The PDK used here is IHP SG13G2 with a modified .lib file: the timing, capacitance and power values were changed, while the .lef, .gds and wire RC files are unchanged. All results below are for the modified .lib, and differ from what the original PDK gives.

`src/rtl/clos_obuf.sv`:
```
// Clos output-port buffer: completes the 4-phase 1-of-4 handshake from a CM
// output, decodes each token into a flit and queues it in a first-word-fall-through
// FIFO drained over valid/ready.
// Build option: define CLOS_OBUF_EOF_ACK_EN to acknowledge eof tokens on doa4
// instead of doa.
module clos_obuf #(
  parameter int unsigned DW    = 8,
  parameter int unsigned SCN   = DW / 2,
  parameter int unsigned DEPTH = 4
) (
  input  logic                clk,
  input  logic                rst,
  input  logic [SCN-1:0][3:0] di,
  input  logic                di4,
  output logic                doa,
  output logic                doa4,
  output logic [DW-1:0]       dout,
  output logic                deof,
  output logic                dvalid,
  input  logic                dready,
  output logic                err
);

  localparam int unsigned AW = $clog2(DEPTH);
  localparam int unsigned CW = $clog2(DEPTH + 1);
  localparam logic [CW-1:0] FULL = CW'(DEPTH);

  typedef enum logic [1:0] {StIdle, StAckD, StAckE} state_t;

  state_t              state_q, state_d;
  logic [SCN-1:0][3:0] di_m, sdi;
  logic                di4_m, sdi4;
  logic [SCN-1:0]      onehot, multi;
  logic [DW-1:0]       dec;
  logic                any_hi, data_done, eof_done, is_empty, proto_err;
  logic                push, pop;
  logic [DW:0]         push_word;
  logic [DW:0]         mem [DEPTH];
  logic [DW:0]         head_q, head_d;
  logic [AW-1:0]       wr_ptr_q, rd_ptr_q;
  logic [CW-1:0]       count_q, count_d;
  logic                dvalid_q, err_q;

  // Two-flop synchronizers; 1-of-4 wires are monotonic within a phase
  always_ff @(posedge clk or posedge rst) begin
    if (rst) begin
      di_m  <= '0;
      sdi   <= '0;
      di4_m <= 1'b0;
      sdi4  <= 1'b0;
    end else begin
      di_m  <= di;
      sdi   <= di_m;
      di4_m <= di4;
      sdi4  <= di4_m;
    end
  end

  // Completion detection and 1-of-4 to binary decode
  always_comb begin
    onehot = '0;
    multi  = '0;
    dec    = '0;
    for (int j = 0; j < SCN; j++) begin
      onehot[j]   = sdi[j] inside {4'b0001, 4'b0010, 4'b0100, 4'b1000};
      multi[j]    = (sdi[j] != 4'b0000) && !onehot[j];
      dec[2*j+1]  = sdi[j][2] | sdi[j][3];
      dec[2*j]    = sdi[j][1] | sdi[j][3];
    end
    any_hi    = |sdi;
    data_done = (&onehot) && !sdi4;
    eof_done  = sdi4 && !any_hi;
    is_empty  = !any_hi && !sdi4;
    proto_err = (|multi) || (sdi4 && any_hi);
  end

  // eof token carries no data; dec is all zero whenever eof_done holds
  assign push_word = {eof_done, dec};

  // Handshake FSM: accept a complete token only when the FIFO has room
  always_comb begin
    state_d = state_q;
    push    = 1'b0;
    unique case (state_q)
      StIdle: begin
        if ((data_done || eof_done) && (count_q != FULL)) begin
          push    = 1'b1;
          state_d = eof_done ? StAckE : StAckD;
        end
      end
      StAckD, StAckE: begin
        if (is_empty) state_d = StIdle;
      end
      default: state_d = StIdle;
    endcase
  end

  // FSM state register
  always_ff @(posedge clk or posedge rst) begin
    if (rst) state_q <= StIdle;
    else     state_q <= state_d;
  end

`ifdef CLOS_OBUF_EOF_ACK_EN
  assign doa  = (state_q == StAckD);
  assign doa4 = (state_q == StAckE);
`else
  assign doa  = (state_q != StIdle);
  assign doa4 = 1'b0;
`endif

  assign pop = dvalid_q && dready;

  // Next count and registered head; head follows pops and pushes into empty
  always_comb begin
    unique case ({push, pop})
      2'b10:   count_d = count_q + CW'(1);
      2'b01:   count_d = count_q - CW'(1);
      default: count_d = count_q;
    endcase
    head_d = head_q;
    if (push && (count_q == '0)) begin
      head_d = push_word;
    end else if (pop) begin
      if (count_q > CW'(1)) head_d = mem[rd_ptr_q + AW'(1)];
      else if (push)        head_d = push_word;
    end
  end

  // FIFO storage, no reset needed: contents are qualified by count
  always_ff @(posedge clk) begin
    if (push) mem[wr_ptr_q] <= push_word;
  end

  // FIFO pointers, count, head, valid and sticky error
  always_ff @(posedge clk or posedge rst) begin
    if (rst) begin
      wr_ptr_q <= '0;
      rd_ptr_q <= '0;
      count_q  <= '0;
      head_q   <= '0;
      dvalid_q <= 1'b0;
      err_q    <= 1'b0;
    end else begin
      if (push) wr_ptr_q <= wr_ptr_q + AW'(1);
      if (pop)  rd_ptr_q <= rd_ptr_q + AW'(1);
      count_q  <= count_d;
      head_q   <= head_d;
      dvalid_q <= (count_d != '0);
      err_q    <= err_q | proto_err;
    end
  end

  assign dout   = head_q[DW-1:0];
  assign deof   = head_q[DW];
  assign dvalid = dvalid_q;
  assign err    = err_q;

endmodule

```
`config.mk`:
```
export PLATFORM = ihp-sg13g2
export DESIGN_NAME = clos_obuf
export DESIGN_NICKNAME = d
export VERILOG_FILES = /design/src/rtl/clos_obuf.sv
export SDC_FILE = /design/constraint.sdc
export NUM_CORES = 1
export LEC_CHECK = 0
export ABC_AREA = 1
export BUFFER_PORTS_ARGS = -buffer_cell sg13g2_buf_2
export CAP_MARGIN = 20
export CELL_PAD_IN_SITES_DETAIL_PLACEMENT = 0
export CELL_PAD_IN_SITES_GLOBAL_PLACEMENT = 1
export CORE_MARGIN = 20
export CORE_UTILIZATION = 39
export CTS_CLUSTER_SIZE = 6
export DETAILED_ROUTE_END_ITERATION = 7
export LIB_FILES = /design/modified/sg13g2_stdcell_typ_1p20V_25C.lib
export PLACE_DENSITY = 0.72
export RECOVER_POWER = 50
export SYNTH_ARGS = -nofsm -noshare
export SYNTH_HDL_FRONTEND = slang
export SYNTH_SLANG_ARGS = --single-unit
```
`constraint.sdc`:
```
create_clock -name clk -period 2.3 [get_ports clk]
set_input_delay 0.115 -clock clk [delete_from_list [all_inputs] [get_ports clk]]
set_output_delay 0.115 -clock clk [all_outputs]
set_load 0.02 [all_outputs]
```
`ihp-sg13g2_excerpts/config.mk`:
```
# Some lines of ihp-sg13g2/config.mk
# The design's config.mk overrides what is set with ?=.
export DONT_USE_CELLS += \
sg13g2_lgcp_1 \
sg13g2_sighold \
sg13g2_slgcp_1 \
sg13g2_dfrbp_2
export IO_PLACER_V ?= Metal2
export IO_PLACER_H ?= Metal3
export MIN_ROUTING_LAYER    ?= Metal2
export MAX_ROUTING_LAYER    ?= Metal5
```
`ihp-sg13g2_excerpts/tech.lef`:
```
# Some lines of ihp-sg13g2/lef/sg13g2_tech.lef
LAYER Metal1
  TYPE ROUTING ;
  DIRECTION HORIZONTAL ;
  PITCH 0.42 ;
  WIDTH 0.16 ;
END Metal1
LAYER Metal2
  TYPE ROUTING ;
  DIRECTION VERTICAL ;
  PITCH 0.48 ;
  WIDTH 0.20 ;
END Metal2
LAYER Metal3
  TYPE ROUTING ;
  DIRECTION HORIZONTAL ;
  PITCH 0.42 ;
  WIDTH 0.20 ;
END Metal3
LAYER Metal4
  TYPE ROUTING ;
  DIRECTION VERTICAL ;
  PITCH 0.48 ;
  WIDTH 0.20 ;
END Metal4
LAYER Metal5
  TYPE ROUTING ;
  DIRECTION HORIZONTAL ;
  PITCH 0.42 ;
  WIDTH 0.20 ;
END Metal5
# Some lines of ihp-sg13g2/lef/sg13g2_stdcell.lef
SITE CoreSite
  CLASS CORE ;
  SIZE 0.48 BY 3.78 ;
END CoreSite
```
`ihp-sg13g2_excerpts/setRC.tcl`:
```
# Some lines of ihp-sg13g2/setRC.tcl
# kohm/um and pF/um, for estimates until the routed wires are extracted.
set_layer_rc -layer Metal2 -resistance 2.53519E-03 -capacitance 1.69121E-04
set_layer_rc -layer Metal3 -resistance 1.54329E-03 -capacitance 1.82832E-04
set_layer_rc -layer Metal4 -resistance 6.31424E-04 -capacitance 1.66454E-04
set_layer_rc -layer Metal5 -resistance 6.84051E-04 -capacitance 8.57431E-05
set_wire_rc -signal -resistance 2.07259E-03 -capacitance 1.73072E-04
set_wire_rc -clock -resistance 2.48603E-03 -capacitance 1.44812E-04
```
`ihp-sg13g2_excerpts/modified/cells.lib`:
```
/* Modified .lib (not the original IHP SG13G2 values) */
/* An excerpt, not the whole library; the values are the modified ones that the flow read. It holds,
   for a selection of cell families, the type with the most instances after synthesis. Some cells of
   the worst setup path after synthesis are included. Delay tables are given for some arcs of that
   path, cut to the rows and columns near its slews and loads. The other tables are samples, cut to
   their first index points. Everything else is left out. */
/* /design/modified/sg13g2_stdcell_typ_1p20V_25C.lib (modified) */
library (sg13g2_stdcell_typ_1p20V_25C) {
  delay_model : table_lookup;
  capacitive_load_unit (1,pf);
  leakage_power_unit : "1pW";
  time_unit : "1ns";
  voltage_unit : "1V";
  input_threshold_pct_fall : 50;
  input_threshold_pct_rise : 50;
  nom_voltage : 1.2;
  output_threshold_pct_fall : 50;
  output_threshold_pct_rise : 50;
  slew_lower_threshold_pct_fall : 20;
  slew_lower_threshold_pct_rise : 20;
  slew_upper_threshold_pct_fall : 80;
  slew_upper_threshold_pct_rise : 80;
  power_lut_template (POWER_7x7ds1) {
    variable_1 : input_transition_time;
    variable_2 : total_output_net_capacitance;
  }
  lu_table_template (TIMING_DELAY_7x7ds1) {
    variable_1 : input_net_transition;
    variable_2 : total_output_net_capacitance;
  }
  power_lut_template (passive_POWER_7x1ds1) {
    variable_1 : input_transition_time;
  }
  cell (sg13g2_a22oi_1) {
    area : 10.8486;
    cell_leakage_power : 127.756;
    pin (Y) {
      direction : "output";
      function : "!((A1*A2)+(B1*B2))";
      timing () {
        related_pin : "A1";
        timing_sense : negative_unate;
        timing_type : combinational;
        cell_rise (TIMING_DELAY_7x7ds1) {
          index_1 ("0.0186, 0.0966, 0.174");
          index_2 ("0.001, 0.0234");
          values ( \
            "0.0573198, 0.196683", \
            "0.0869497, 0.231987", \
            "0.10457, 0.261374" \
          );
        }
      }
    }
    pin (A1) {
      direction : "input";
      capacitance : 0.00403469;
      rise_capacitance : 0.00400474;
      fall_capacitance : 0.00406465;
    }
    pin (A2) {
      direction : "input";
      capacitance : 0.0040244;
      rise_capacitance : 0.00409118;
      fall_capacitance : 0.00395763;
    }
    pin (B1) {
      direction : "input";
      capacitance : 0.00394923;
      rise_capacitance : 0.00412757;
      fall_capacitance : 0.00377091;
    }
    pin (B2) {
      direction : "input";
      capacitance : 0.00392001;
      rise_capacitance : 0.00400243;
      fall_capacitance : 0.0038376;
    }
  }
  cell (sg13g2_buf_1) {
    area : 7.2576;
    cell_leakage_power : 138.999;
    pin (X) {
      direction : "output";
      function : "A";
    }
    pin (A) {
      direction : "input";
      capacitance : 0.00228602;
      rise_capacitance : 0.00231566;
      fall_capacitance : 0.00225639;
    }
  }
  cell (sg13g2_buf_4) {
    area : 14.5152;
    pin (X) {
      direction : "output";
      function : "A";
      timing () {
        related_pin : "A";
        timing_sense : positive_unate;
        timing_type : combinational;
        cell_fall (TIMING_DELAY_7x7ds1) {
          index_1 ("0.0186, 0.0966");
          index_2 ("0.001, 0.0936");
          values ( \
            "0.0655668, 0.132978", \
            "0.104837, 0.173308" \
          );
        }
      }
    }
    pin (A) {
      direction : "input";
      capacitance : 0.00373917;
      rise_capacitance : 0.00389779;
      fall_capacitance : 0.00358056;
    }
  }
  cell (sg13g2_dfrbpq_1) {
    area : 48.9888;
    cell_leakage_power : 541.147;
    pin (Q) {
      direction : "output";
      function : "IQ";
      timing () {
        related_pin : "CLK";
        timing_sense : non_unate;
        timing_type : rising_edge;
        cell_fall (TIMING_DELAY_7x7ds1) {
          index_1 ("0.0186, 0.0966, 0.174");
          index_2 ("0.001, 0.0234");
          values ( \
            "0.257656, 0.349227", \
            "0.320463, 0.412245", \
            "0.362686, 0.454419" \
          );
        }
      }
    }
    pin (CLK) {
      direction : "input";
      capacitance : 0.0034621;
      rise_capacitance : 0.00371169;
      fall_capacitance : 0.00317091;
      internal_power () {
        rise_power (passive_POWER_7x1ds1) {
          index_1 ("0.0186, 0.0966");
          values ( \
            "0.0148027, 0.0142851" \
          );
        }
      }
    }
    pin (D) {
      direction : "input";
      capacitance : 0.00177452;
      rise_capacitance : 0.00176191;
      fall_capacitance : 0.00178715;
    }
    pin (RESET_B) {
      direction : "input";
      capacitance : 0.00635832;
      rise_capacitance : 0.00637074;
      fall_capacitance : 0.00634798;
    }
    ff (IQ,IQN) {
      clear : "RESET_B'";
      clocked_on : "CLK";
      next_state : "D";
    }
  }
  cell (sg13g2_inv_1) {
    area : 5.4432;
    cell_leakage_power : 59.223;
    pin (Y) {
      direction : "output";
      function : "!(A)";
    }
    pin (A) {
      direction : "input";
      capacitance : 0.00289612;
      rise_capacitance : 0.00294839;
      fall_capacitance : 0.00284387;
    }
  }
  cell (sg13g2_inv_4) {
    area : 10.8864;
    pin (Y) {
      direction : "output";
      function : "!(A)";
      timing () {
        related_pin : "A";
        timing_sense : negative_unate;
        timing_type : combinational;
        cell_rise (TIMING_DELAY_7x7ds1) {
          index_1 ("0.0186, 0.0966, 0.174");
          index_2 ("0.001, 0.0936, 0.156");
          values ( \
            "0.0152061, 0.0768127, 0.116313", \
            "0.0282701, 0.11541, 0.156438", \
            "0.0345535, 0.145909, 0.191869" \
          );
        }
      }
    }
    pin (A) {
      direction : "input";
      capacitance : 0.0113333;
      rise_capacitance : 0.0115365;
      fall_capacitance : 0.01113;
    }
  }
  cell (sg13g2_mux2_1) {
    area : 18.144;
    cell_leakage_power : 256.193;
    pin (X) {
      direction : "output";
      function : "(!S*A0)+(S*A1)";
      timing () {
        related_pin : "A0";
        timing_sense : positive_unate;
        timing_type : combinational;
        cell_rise (TIMING_DELAY_7x7ds1) {
          index_1 ("0.0186, 0.0966, 0.174");
          index_2 ("0.001, 0.0234");
          values ( \
            "0.087094, 0.164946", \
            "0.126244, 0.204463", \
            "0.152886, 0.232089" \
          );
        }
      }
    }
    pin (A0) {
      direction : "input";
      capacitance : 0.00330885;
      rise_capacitance : 0.00335938;
      fall_capacitance : 0.00325832;
    }
    pin (A1) {
      direction : "input";
      capacitance : 0.00343269;
      rise_capacitance : 0.00348301;
      fall_capacitance : 0.00338236;
    }
    pin (S) {
      direction : "input";
      capacitance : 0.00600987;
      rise_capacitance : 0.00606494;
      fall_capacitance : 0.0059548;
    }
  }
  cell (sg13g2_nand2_1) {
    area : 7.2576;
    cell_leakage_power : 135.68;
    pin (Y) {
      direction : "output";
      function : "!(A*B)";
      internal_power () {
        related_pin : "B";
        rise_power (POWER_7x7ds1) {
          index_1 ("0.0186, 0.0966");
          index_2 ("0.001, 0.0234");
          values ( \
            "0.00285804, 0.00307421", \
            "0.00263453, 0.00287476" \
          );
        }
      }
    }
    pin (A) {
      direction : "input";
      capacitance : 0.00354969;
      rise_capacitance : 0.003601;
      fall_capacitance : 0.00349839;
    }
    pin (B) {
      direction : "input";
      capacitance : 0.00366309;
      rise_capacitance : 0.00380812;
      fall_capacitance : 0.00351805;
    }
  }
  cell (sg13g2_nand2_2) {
    area : 10.8864;
    pin (Y) {
      direction : "output";
      function : "!(A*B)";
      timing () {
        related_pin : "A";
        timing_sense : negative_unate;
        timing_type : combinational;
        cell_fall (TIMING_DELAY_7x7ds1) {
          index_1 ("0.0186, 0.0966");
          index_2 ("0.001, 0.0468");
          values ( \
            "0.0244279, 0.113069", \
            "0.0428245, 0.149499" \
          );
        }
      }
    }
    pin (A) {
      direction : "input";
      capacitance : 0.00687769;
      rise_capacitance : 0.00699159;
      fall_capacitance : 0.00676381;
    }
    pin (B) {
      direction : "input";
      capacitance : 0.00702715;
      rise_capacitance : 0.00732134;
      fall_capacitance : 0.00673296;
    }
  }
  cell (sg13g2_nor2_1) {
    area : 7.2576;
    cell_leakage_power : 144.287;
    pin (Y) {
      direction : "output";
      function : "!(A+B)";
    }
    pin (A) {
      direction : "input";
      capacitance : 0.00319271;
      rise_capacitance : 0.00316279;
      fall_capacitance : 0.00322264;
    }
    pin (B) {
      direction : "input";
      capacitance : 0.00306501;
      rise_capacitance : 0.00314241;
      fall_capacitance : 0.00298761;
    }
  }
  cell (sg13g2_nor2_2) {
    area : 10.8864;
    pin (Y) {
      direction : "output";
      function : "!(A+B)";
      timing () {
        related_pin : "B";
        timing_sense : negative_unate;
        timing_type : combinational;
        cell_rise (TIMING_DELAY_7x7ds1) {
          index_1 ("0.0186, 0.0966, 0.174");
          index_2 ("0.001, 0.0234, 0.039");
          values ( \
            "0.0372731, 0.119181, 0.17397", \
            "0.0619019, 0.15989, 0.21591", \
            "0.0745752, 0.193936, 0.25491" \
          );
        }
      }
    }
    pin (A) {
      direction : "input";
      capacitance : 0.00609349;
      rise_capacitance : 0.00604548;
      fall_capacitance : 0.00614149;
    }
    pin (B) {
      direction : "input";
      capacitance : 0.00588454;
      rise_capacitance : 0.00603868;
      fall_capacitance : 0.00573039;
    }
  }
  cell (sg13g2_o21ai_1) {
    area : 9.072;
    cell_leakage_power : 225.419;
    pin (Y) {
      direction : "output";
      function : "!((A1+A2)*B1)";
      timing () {
        related_pin : "A2";
        timing_sense : negative_unate;
        timing_type : combinational;
        cell_rise (TIMING_DELAY_7x7ds1) {
          index_1 ("0.0186, 0.0966");
          index_2 ("0.001, 0.0234");
          values ( \
            "0.0766138, 0.283437", \
            "0.115146, 0.33011" \
          );
        }
      }
      internal_power () {
        related_pin : "B1";
        rise_power (POWER_7x7ds1) {
          index_1 ("0.0186, 0.0966, 0.174");
          index_2 ("0.001, 0.0234, 0.039");
          values ( \
            "0.0024166, 0.00314943, 0.00313855", \
            "0.00219775, 0.00281263, 0.00286824", \
            "0.00240933, 0.00260621, 0.00280078" \
          );
        }
      }
    }
    pin (A1) {
      direction : "input";
      capacitance : 0.00431558;
      rise_capacitance : 0.00443415;
      fall_capacitance : 0.00419702;
    }
    pin (A2) {
      direction : "input";
      capacitance : 0.00427597;
      rise_capacitance : 0.00451525;
      fall_capacitance : 0.00403668;
    }
    pin (B1) {
      direction : "input";
      capacitance : 0.00410833;
      rise_capacitance : 0.00422351;
      fall_capacitance : 0.00399314;
    }
  }
  cell (sg13g2_tiehi) {
    area : 7.2576;
    cell_leakage_power : 60.9694;
    pin (L_HI) {
      direction : "output";
      function : "1";
    }
  }
  cell (sg13g2_xnor2_1) {
    area : 14.5152;
    cell_leakage_power : 200.61;
    pin (Y) {
      direction : "output";
      function : "!(A^B)";
      timing () {
        related_pin : "A";
        timing_sense : non_unate;
        timing_type : combinational;
        cell_rise (TIMING_DELAY_7x7ds1) {
          index_1 ("0.0186, 0.0966");
          index_2 ("0.001, 0.0234");
          values ( \
            "0.056028, 0.192007", \
            "0.0843959, 0.22514" \
          );
        }
      }
    }
    pin (A) {
      direction : "input";
      capacitance : 0.00618397;
      rise_capacitance : 0.00622048;
      fall_capacitance : 0.00614746;
    }
    pin (B) {
      direction : "input";
      capacitance : 0.00559714;
      rise_capacitance : 0.00562057;
      fall_capacitance : 0.00557371;
    }
  }
}
```
The following results are with the modified .lib, not the original.
* Cells and area after synthesis, for the excerpt's cell types *
cells by type
  cell type         count  area of all instances (µm²)
  nand2_1           106    769.3
  dfrbpq_1          90     4,409.0
  o21ai_1           56     508.0
  inv_1             47     255.8
  nor2_1            18     130.6
  a22oi_1           7      75.9
  nor2_2            6      65.3
  buf_1             5      36.3
  buf_4             4      58.1
  xnor2_1           4      58.1
  mux2_1            3      54.4
  nand2_2           3      32.7
  inv_4             1      10.9
  tiehi             1      7.3
  other types (10)  45     587.9
  all cells         396    7,059.6

* Worst setup path after synthesis, arc by arc *
OpenSTA, ideal clock, no wires.

launch
  path kind = reg2reg
  launch clock arrival = 0.0000 ns

arcs
  cell type  timing arc  transitions  input slew (ns)  output load (pF)  arc delay (ns)
  dfrbpq_1   CLK->Q      rise->fall   0.0000           0.0125            0.2896
  nor2_2     B->Y        fall->rise   0.0791           0.0290            0.1709
  nand2_1    A->Y        rise->fall   0.1682           0.0092            0.1004
  nor2_2     B->Y        fall->rise   0.0779           0.0076            0.0838
  nand4_1    B->Y        rise->fall   0.0713           0.0102            0.1442
  nand2_2    B->Y        fall->rise   0.1337           0.0142            0.0722
  nand2_2    A->Y        rise->fall   0.0546           0.0307            0.0958
  inv_4      A->Y        fall->rise   0.0919           0.0216            0.0465
  nand3_1    A->Y        rise->fall   0.0380           0.0036            0.0584
  buf_4      A->X        fall->fall   0.0592           0.0479            0.1204
  buf_16     A->X        fall->fall   0.0540           0.0397            0.0912
  o21ai_1    A2->Y       fall->rise   0.0258           0.0018            0.0872

end of the path
  arrival time = 1.3606 ns
  data required time = 2.0734 ns
  path slack = 0.7129 ns

The following results are with the modified .lib, not the original.
==> flow_summary.json <==
{
  "start_util": 0.4102,
  "htree_levels": 4,
  "cellPowerDensity_mw_per_mm2": 600.7,
  "ctsResizeCount": 0,
  "nets": 531,
  "crit_path_end": "mem[2][2]$_DFFE_PP_",
  "grt_max_degree": 17,
  "ios": 33,
  "drt_iter0_drc": 101,
  "die_h_um": 174.5,
  "crit_required_ns": 2.41,
  "dr.pass1.iters": 4,
  "cts_made_buffers": 17,
  "fill_cells": 1019,
  "syn_area_mm2": 0.007060,
  "yosys.cell_count.top_type": "nand2_1",
  "muxShareOfSynthArea": 0.007710,
  "drive_gt1_frac": 0.1320,
  "holdWs_ns": 0.09096,
  "ys_seq_elements": 90,
  "die_w_um": 174.5,
  "arrival_ns": 2.13,
  "power_mw": 4.968,
  "worst_slew_pin_slew_ns": 0.5062,
  "grt_antenna_before_repair": 0,
  "timing.slew.headroom": 0.7981,
  "drt.antenna.violating_nets": 0,
  "yosys.area_share.simple": 0.1807,
  "grt_pass1_vias": 2820,
  "routedWlPerCell_um": 21.16,
  "fmax_ghz": 0.4950,
  "wl_um": 10900,
  "skew_ns": 0.005498,
  "seq_area_mm2": 0.004409,
  "ys_seq_area_frac": 0.6245,
  "synth_xor_area_frac": 0.008224,
  "cpMostUsedCell": "nand2_2",
  "multi_input_area_mm2": 0.002087,
  "slew_viol_final": 0,
  "vias": 2701,
  "hold_path_class": "in -> async",
  "yosys.area.top_type": "dfrbpq_1",
  "gr-usage-all-layers": 0.05050,
  "crit_type": "reg -> reg",
  "cp-start-kind": "flip-flop",
  "coreArea_mm2": 0.01721,
  "grt_pass1_wl_um": 17520,
  "clock-sinks": 90,
  "regToRegEndpoint": "mem[2][2]$_DFFE_PP_",
  "cts-root-buf": "buf_4",
  "insertion_delay_ns": 0.35,
  "rrSetupSlack_ns": 0.28,
  "portBuffers": 31,
  "startpoint": "sdi[7]$_DFF_PP0_",
  "synth_cell_types": 24,
  "synth.top_cells.by_count": "nand2_1, dfrbpq_1, o21ai_1",
  "cts_buffer_depth": 2,
  "finalSetupTns_ns": 0,
  "synth-compound-area-share": 0.09891,
  "cts_tree": "done",
  "p_leak_nw": 649.6,
  "crit_slowest_cell": "dfrbpq_1",
  "hpwl_um": 8342,
  "violations": "fanout limit",
  "core.rowCount": 34,
  "hold_violations": 0,
  "min_period_ns": 2.020,
  "synth_area_leaders": "dfrbpq_1, nand2_1, o21ai_1",
  "dieArea_mm2": 0.03047,
  "ir_drop_mv": 11.85,
  "area_growth_pct": 17.14,
  "cap_violations": 0,
  "status": "complete, but fails checks",
  "rr_startpoint": "sdi[7]$_DFF_PP0_",
  "period_share": 0.8784,
  "crit_chain": "inv_1 -> nand2b_1 -> inv_2 -> nand2_1 -> nor2_2 -> nand4_1 -> nand2_2 -> nand2_2 -> inv_4 -> nand3_1 -> buf_2 -> o21ai_1",
  "synth_flop_cell": "dfrbpq_1",
  "crit_path_max_incr_delay_ns": 0.31,
  "cp_max_fo": 8,
  "yosys_warnings": 1,
  "gr-total-overflow": 0,
  "netlist.area_leader.share": 0.6245,
  "synth_comb_area_leader": "simple AND/OR/NAND/NOR gates",
  "avgSynthCellArea_um2": 17.83,
  "setup_violations": 0,
  "clk_pin_slew_ns": 0.04,
  "avgViaCountPerCell": 5.245,
  "nWellTaps": 0,
  "drc": 0,
  "syn_inst": 396,
  "rsz0062_at_grt": "false",
  "gp_routability_congestion": 0.4949,
  "drv_fanout": 1,
  "antenna_cells": 0,
  "ff2ff_path_depth": 12,
  "end_kind": "flip-flop"
}
-- power breakdown --
part | internal, mW | switching (mW) | total, mW
clock network | 0.600 | 0.426 | 1.03
registers | 3.11 | 0.0728 | 3.18
logic | 0.302 | 0.457 | 0.759
total | 4.01 | 0.956 | 4.97
-- state kept, by name, indices dropped and copies added, names as in the netlist --
register,flops
mem,36
state_q,2
wr_ptr_q,2
err,1
sdi,16
rd_ptr_q,2
di_m,16
head_q,9
di4_m,1
count_q,3
sdi4,1
dvalid,1
-- what timing repair did --
item / 4_1_cts / 5_1_grt
hold endpoints to repair: 17 / 0
hold buffers: 17 / 0
setup buffers: 0 / 0
-- worst min-delay path by stage --
| stage | startpoint | end | slack, ns |
|---|---|---|---|
| detailed placement | di[3] | di_m[3]$_DFF_PP0_ | 0.23 |
| floorplan | di4 | di4_m$_DFF_PP0_ | 0.17 |
| finish | rst | di4_m$_DFF_PP0_ | 0.09 |
| CTS | rst | di4_m$_DFF_PP0_ | 0.09 |
| global placement | di[2] | di_m[2]$_DFF_PP0_ | 0.23 |
| global route | rst | sdi4$_DFF_PP0_ | 0.06 |
-- area by class of cell --
type                    instances  area share
clock buffers                  23     0.05792
flip-flops and latches         90      0.5331
tie cells                      37     0.03247
repair buffers                 74     0.09105
multi-input cells             242      0.2523
inverters                      49     0.03313
-- logic make-up after synthesis --
| logic type | after synthesis |
|---|---|
| xor+xnor | 4 |
| mux | 3 |
| compound gates | 73 |
| buf+inv | 62 |
| flops | 90 |
| simple gates | 162 |
| other cells | 2 |
-- worst max-delay path: cells and delay by family, from the launching register on --
family	cells	cell delay, ns
buffers and inverters	4	0.39
AOI/OAI and AO/OA	1	0.14
DFF	1	0.31
and+or+nand+nor	7	0.93
-- cells in the final DEF (no fill, tap or decap), drive strengths merged --
| master | instances |
|---|---|
| nor2 | 24 |
| nand2b | 3 |
| nand3 | 19 |
| dfrbpq | 90 |
| tiehi | 36 |
| o21ai | 56 |
| inv | 49 |
| nand2 | 109 |
| buf | 80 |
| mux2 | 3 |
| a22oi | 7 |
| a21oi | 4 |
| nand4 | 6 |
| a221oi | 1 |
| a21o | 5 |
| nand3b | 1 |
| tielo | 1 |
| xnor2 | 4 |
| dlygate4sd3 | 17 |
-- layer usage --
| layer | GRT usage | routed length [µm] | up-vias |
|---|---|---|---|
| Metal2 | 0.1194 | 5777 | 1127 |
| Metal3 | 0.08617 | 5029 | 27 |
| Metal5 | 0 | 0 | - |
| Metal4 | 0 | 92 | 0 |
| Metal1 | - | - | 1547 |
-- metrics by stage --
step,worst slack (ns),std cells,utilization,instance area (µm²)
after floorplan,0.6249,431,-,7314
after global placement,0.3601,475,0.4365,7513
after detailed placement,0.2806,475,0.4365,7513
after CTS,0.2468,515,0.4805,8270
after global routing,0.04448,515,0.4805,8270
final,0.2796,515,0.4805,8270
(Power assumes the default switching activity.)
